--- src/rtl/blackjack_pkg.sv ---
// Shared constants and state encoding for the blackjack card-dealing blocks.
package blackjack_pkg;

    localparam int DECK_SIZE_DEFAULT = 52;
    localparam int CARD_W = 4;
    localparam int ADDR_W = 6;

    typedef enum logic [2:0] {
        ST_WAIT_SHUF = 3'd0,
        ST_IDLE      = 3'd1,
        ST_READ      = 3'd2,
        ST_DELIVER   = 3'd3,
        ST_EMPTY     = 3'd4
    } state_e;

endpackage

--- src/rtl/rr_arb2.sv ---
// Two-way round-robin chooser: a tie goes to the side that did not win the previous tie.
module rr_arb2 (
    input  logic       clock,
    input  logic       reset,
    input  logic [1:0] req,
    input  logic       take,
    output logic [1:0] grant
);

    // last = 1 means the dealer (req[1]) won the most recent tie
    logic last;

    always_comb begin
        grant = req;
        if (req == 2'b11) begin
            grant = last ? 2'b01 : 2'b10;
        end
    end

    always_ff @(posedge clock) begin
        if (!reset) begin
            last <= 1'b1;
        end else if (take && (req == 2'b11)) begin
            last <= grant[1];
        end
    end

endmodule

--- src/rtl/deck_arbiter.sv ---
// Deals cards from a shuffled deck memory to player and dealer, one outstanding request each.
module deck_arbiter
    import blackjack_pkg::*;
#(
    parameter int DECK_SIZE    = DECK_SIZE_DEFAULT,
    parameter int READ_LATENCY = 1
) (
    input  logic              clock,
    input  logic              reset,
    input  logic              shuffle_ok,
    input  logic              new_round,
    input  logic              req_player,
    input  logic              req_dealer,
    input  logic [CARD_W-1:0] card_q,
    output logic [ADDR_W-1:0] rd_addr,
    output logic [CARD_W-1:0] card,
    output logic              ack_player,
    output logic              ack_dealer,
    output logic              busy,
    output logic              deck_empty,
    output logic [ADDR_W-1:0] cards_dealt,
    output logic [2:0]        state_dbg
);

    localparam logic [1:0]        LAT_LAST = 2'(READ_LATENCY - 1);
    localparam logic [ADDR_W-1:0] LAST_PTR = ADDR_W'(DECK_SIZE - 1);
    localparam logic [ADDR_W-1:0] FULL_CNT = ADDR_W'(DECK_SIZE);

    state_e            state;
    logic [ADDR_W-1:0] ptr;
    logic [ADDR_W-1:0] dealt;
    logic [1:0]        pend;       // bit 0 player, bit 1 dealer
    logic [1:0]        pend_next;
    logic              target;     // 0 player, 1 dealer
    logic              init_run;
    logic [1:0]        step;
    logic [1:0]        lat_cnt;
    logic [1:0]        grant;
    logic              arb_take;
    logic              read_done;

    assign read_done = (state == ST_READ) && (lat_cnt == LAT_LAST);
    assign arb_take  = (state == ST_IDLE) && !new_round && (pend != 2'b00);

    rr_arb2 u_rr_arb2 (
        .clock (clock),
        .reset (reset),
        .req   (pend),
        .take  (arb_take),
        .grant (grant)
    );

    // Init-deal cards leave the pending flags alone so queued requests survive the deal.
    always_comb begin
        pend_next = pend;
        if (state inside {ST_IDLE, ST_READ, ST_DELIVER}) begin
            if (req_player) pend_next[0] = 1'b1;
            if (req_dealer) pend_next[1] = 1'b1;
        end
        if (read_done && !init_run) begin
            pend_next[target] = 1'b0;
        end
        if ((state == ST_EMPTY) || ((state == ST_DELIVER) && (dealt == FULL_CNT))) begin
            pend_next = 2'b00;
        end
    end

    always_ff @(posedge clock) begin
        if (!reset) begin
            state    <= ST_WAIT_SHUF;
            ptr      <= '0;
            dealt    <= '0;
            pend     <= 2'b00;
            target   <= 1'b0;
            init_run <= 1'b0;
            step     <= 2'd0;
            lat_cnt  <= 2'd0;
            card     <= '0;
        end else if (!shuffle_ok) begin
            state    <= ST_WAIT_SHUF;
            ptr      <= '0;
            dealt    <= '0;
            pend     <= 2'b00;
            init_run <= 1'b0;
            step     <= 2'd0;
            lat_cnt  <= 2'd0;
        end else begin
            pend <= pend_next;
            case (state)
                ST_WAIT_SHUF: state <= ST_IDLE;
                ST_IDLE: begin
                    if (new_round) begin
                        state    <= ST_READ;
                        target   <= 1'b0;
                        init_run <= 1'b1;
                        step     <= 2'd0;
                        lat_cnt  <= 2'd0;
                    end else if (pend != 2'b00) begin
                        state    <= ST_READ;
                        target   <= grant[1];
                        init_run <= 1'b0;
                        lat_cnt  <= 2'd0;
                    end
                end
                // Pointer advances as the card is captured, so the next address is
                // already on rd_addr during DELIVER and memory latency overlaps it.
                ST_READ: begin
                    if (read_done) begin
                        card  <= card_q;
                        dealt <= dealt + ADDR_W'(1);
                        if (ptr != LAST_PTR) ptr <= ptr + ADDR_W'(1);
                        state <= ST_DELIVER;
                    end else begin
                        lat_cnt <= lat_cnt + 2'd1;
                    end
                end
                ST_DELIVER: begin
                    if (dealt == FULL_CNT) begin
                        state    <= ST_EMPTY;
                        init_run <= 1'b0;
                    end else if (init_run && (step != 2'd3)) begin
                        state   <= ST_READ;
                        step    <= step + 2'd1;
                        target  <= ~target;
                        lat_cnt <= 2'd0;
                    end else begin
                        state    <= ST_IDLE;
                        init_run <= 1'b0;
                    end
                end
                ST_EMPTY: state <= ST_EMPTY;
                default:  state <= ST_WAIT_SHUF;
            endcase
        end
    end

    assign rd_addr     = ptr;
    assign ack_player  = (state == ST_DELIVER) && !target;
    assign ack_dealer  = (state == ST_DELIVER) && target;
    assign busy        = (state != ST_IDLE);
    assign deck_empty  = (state == ST_EMPTY);
    assign cards_dealt = dealt;
    assign state_dbg   = state;

endmodule

--- config.mk ---
export PLATFORM = asap7
export DESIGN_NAME = deck_arbiter
export DESIGN_NICKNAME = d
export VERILOG_FILES = /design/src/rtl/blackjack_pkg.sv /design/src/rtl/rr_arb2.sv /design/src/rtl/deck_arbiter.sv
export SDC_FILE = /design/constraint.sdc
export NUM_CORES = 1
export LEC_CHECK = 0
export ABC_CLOCK_PERIOD_IN_PS = 318
export BUFFER_PORTS_ARGS = -buffer_cell BUFx4_ASAP7_75t_R
export CAP_MARGIN = 10
export CORE_MARGIN = 1
export CORE_UTILIZATION = 47
export CORNER = TC
export CTS_CLUSTER_DIAMETER = 10
export DETAILED_ROUTE_END_ITERATION = 8
export GPL_TIMING_DRIVEN = 1
export MAX_ROUTING_LAYER = M5
export PLACE_DENSITY = 0.71
export SLEW_MARGIN = 20
export SYNTH_ARGS = -nofsm -noshare
export SYNTH_HDL_FRONTEND = slang
export SYNTH_HIERARCHICAL = 1
export SYNTH_MINIMUM_KEEP_SIZE = 0
export SYNTH_SLANG_ARGS = --single-unit
--- constraint.sdc ---
# times in ps, capacitances in fF
create_clock -name clock -period 318 [get_ports clock]
set_input_delay 63.6 -clock clock [delete_from_list [all_inputs] [get_ports clock]]
set_output_delay 63.6 -clock clock [all_outputs]
set_load 3 [all_outputs]
==> flow_summary.yaml <==
worst_setup_path:
  cp_slowest_cell: "DFFHQNx1"
  regToRegSetupSlack_ps: 23
  worstPathRequired_ps: 254
  crit_type: "reg -> out"
  r2r_cells: 7
  path_max_fanout: 6
  crit_chain: "BUFx3 > INVx1 > OR3x1 > NOR2x1 > BUFx4"
  startpoint_type: "register"
  crit-reg2reg-launch: "state_dbg[0]"
  end_kind: "primary output"
  worst_r2r_endpoint: "rd_addr[5]"
  max_stage_delay_ps: 63
  cp.arrival_ps: 242
die:
  design.die.area_um2: 75.3
  die_x_um: 8.68
  initial_core_util_pct: 48.7
  floorplan.die.height_um: 8.68
  ios: 33
  core_area_um2: 43.0
  rows: 24
sta:
  worst-slew-pin-transition_ps: 64.7
  period_needed_ps: 306
  slew_violations: 0
  post-route-period-util_pct: 96.1
  finalHoldViolations: 0
  finClkSkew_ps: 5.75
  rsz0062_at_grt: "false"
  maxSlewHeadroom_pct: 79.8
  fin_setup_tns_ps: 0
  max_freq_mhz: 3270
  setup_violations: 0
clock_network:
  cts_max_path_buffers: 2
  clk_latency_ps: 53
  clkTransAtPathRegs_ps: 48
  hold_buffers: 0
  tritoncts_num_sinks: 28
  root_buffer: "BUFx2"
  cts_buffers: 3
  cts_tree: "done"
  cts.htree.levels: 1
synth:
  netlist_area_um2: 21.0
  synth_nets: 184
  yosys_warnings: 33
  syn_inst: 174
  postSynthAreaPerCell_um2: 0.120
placed_design:
  dp_cells: 251
  dp_hpwl_um: 307
  io_buffers: 32
  gp_congestion: 0.584
layout:
  finish.cell_count_without_fillers: 258
  drive_gt1_share_pct: 35.2
  antenna_cells: 0
  fillerInstances: 244
  areaGrowthSynthToFinish_pct: 23.8
  nets: 221
global_routing:
  grt_use_total_pct: 8.50
  grt_pass1_vias: 1535
  grt_first_pass_wirelength_um: 653
  gr-total-overflow: 0
  grt_max_degree: 19
detailed_routing:
  vias: 1564
  drt-pass1-iter-count: 3
  ant_nets: 0
  viasPerCell: 6.06
  drt_iter0_markers: 13
  wl_per_cell_um: 1.52
  drcViolationCount: 0
  wl_um: 391
pwr:
  p_per_area_mw_per_mm2: 6480
  p_leak_nw: 26.5
  vdd_drop_max_uv: 1820
  power_mw: 0.168
hold_path:
  hold_end: "u_rr_arb2/last"
  hp-start: "reset"
  hold_path_depth: 2
  hold_class: "in -> reg"
status:
  status: "finished clean"
run:
  maxCapViolations: 0
## timing repair
action / in CTS / in global routing
endpoints found under the setup margin: 1 / 2
setup buffers: 2 / 1
resized for setup: 3 / 0
## stage by stage
stage	utilization, %	setup slack, ps	area [um2]	hold WS, ps
final	60.3	12.4	25.9	23.4
after global routing	60.3	1.72	25.9	21.0
after CTS	60.1	0.111	25.9	22.2
after detailed placement	58.9	29.7	25.3	63.2
after global placement	58.9	33.7	25.3	61.7
after floorplan	-	42.8	21.0	59.5
## cells in the final DEF (no fill, tap or decap), types with 4 or more instances in the layout
master,count
INVx1,33
BUFx4,32
DFFHQNx1,26
NAND2x1,20
AND3x1,16
AND2x2,10
OR3x1,9
AO21x1,7
OA211x2,7
AND4x1,5
NOR2x1,4
OR4x1,4
OR2x2,4
BUFx3,4
## report_power, final
group	switching, mW	total [mW]	internal (mW)	leakage (nW)
clock	0.0316	0.0429	0.0112	0.281
sequential	0.000818	0.105	0.105	6.24
combinational	0.0102	0.0198	0.00962	20.0
total	0.0426	0.168	0.126	26.5
## layout make-up
class,instances,area [um2],area share [%]
flip-flops and latches,28,8.19,31.6
clock inverters,1,0.0729,0.281
repair buffers,36,3.62,13.9
inverters,33,1.44,5.56
well taps,48,1.40,5.40
multi-input cells,109,11.0,42.4
clock buffers,3,0.219,0.843
## sequential cells by signal, indices dropped and copies added, names as in the netlist
signal / flops
cards_dealt: 6
rd_addr: 6
card: 4
state_dbg: 3
lat_cnt: 2
pend: 2
step: 2
init_run: 1
target: 1
u_rr_arb2/last: 1
## critical path: cells and delay by family (launching register included)
family,cells,cell delay [ps]
flip-flops,1,63
buffers and inverters,3,72
AND/OR/NAND/NOR,2,54
## worst max-delay path by stage
stage / startpoint / slack [ps] / cells after the start / end
2_1_floorplan: state_dbg[0] / 43 / 6 / rd_addr[5]
3_5_place_dp: state_dbg[0] / 30 / 6 / cards_dealt[5]
6_report: state_dbg[2] / 12 / 5 / ack_dealer
3_3_place_gp: state_dbg[0] / 34 / 6 / rd_addr[5]
4_1_cts: state_dbg[2] / 0.1 / 5 / ack_dealer
5_1_grt: state_dbg[2] / 2 / 5 / ack_dealer
## layer usage
| layer | vias to the layer above | wire length [um] | track usage, % |
|---|---|---|---|
| M4 | 25 | 22 | 1.24 |
| M3 | 91 | 183 | 13.0 |
| M5 | 0 | 17 | 2.32 |
| M6 | 0 | 0 | - |
| M2 | 808 | 167 | 15.1 |
| M1 | 640 | - | - |
| M7 | - | 0 | - |
No activity file was read; power rests on OpenSTA's default activity.
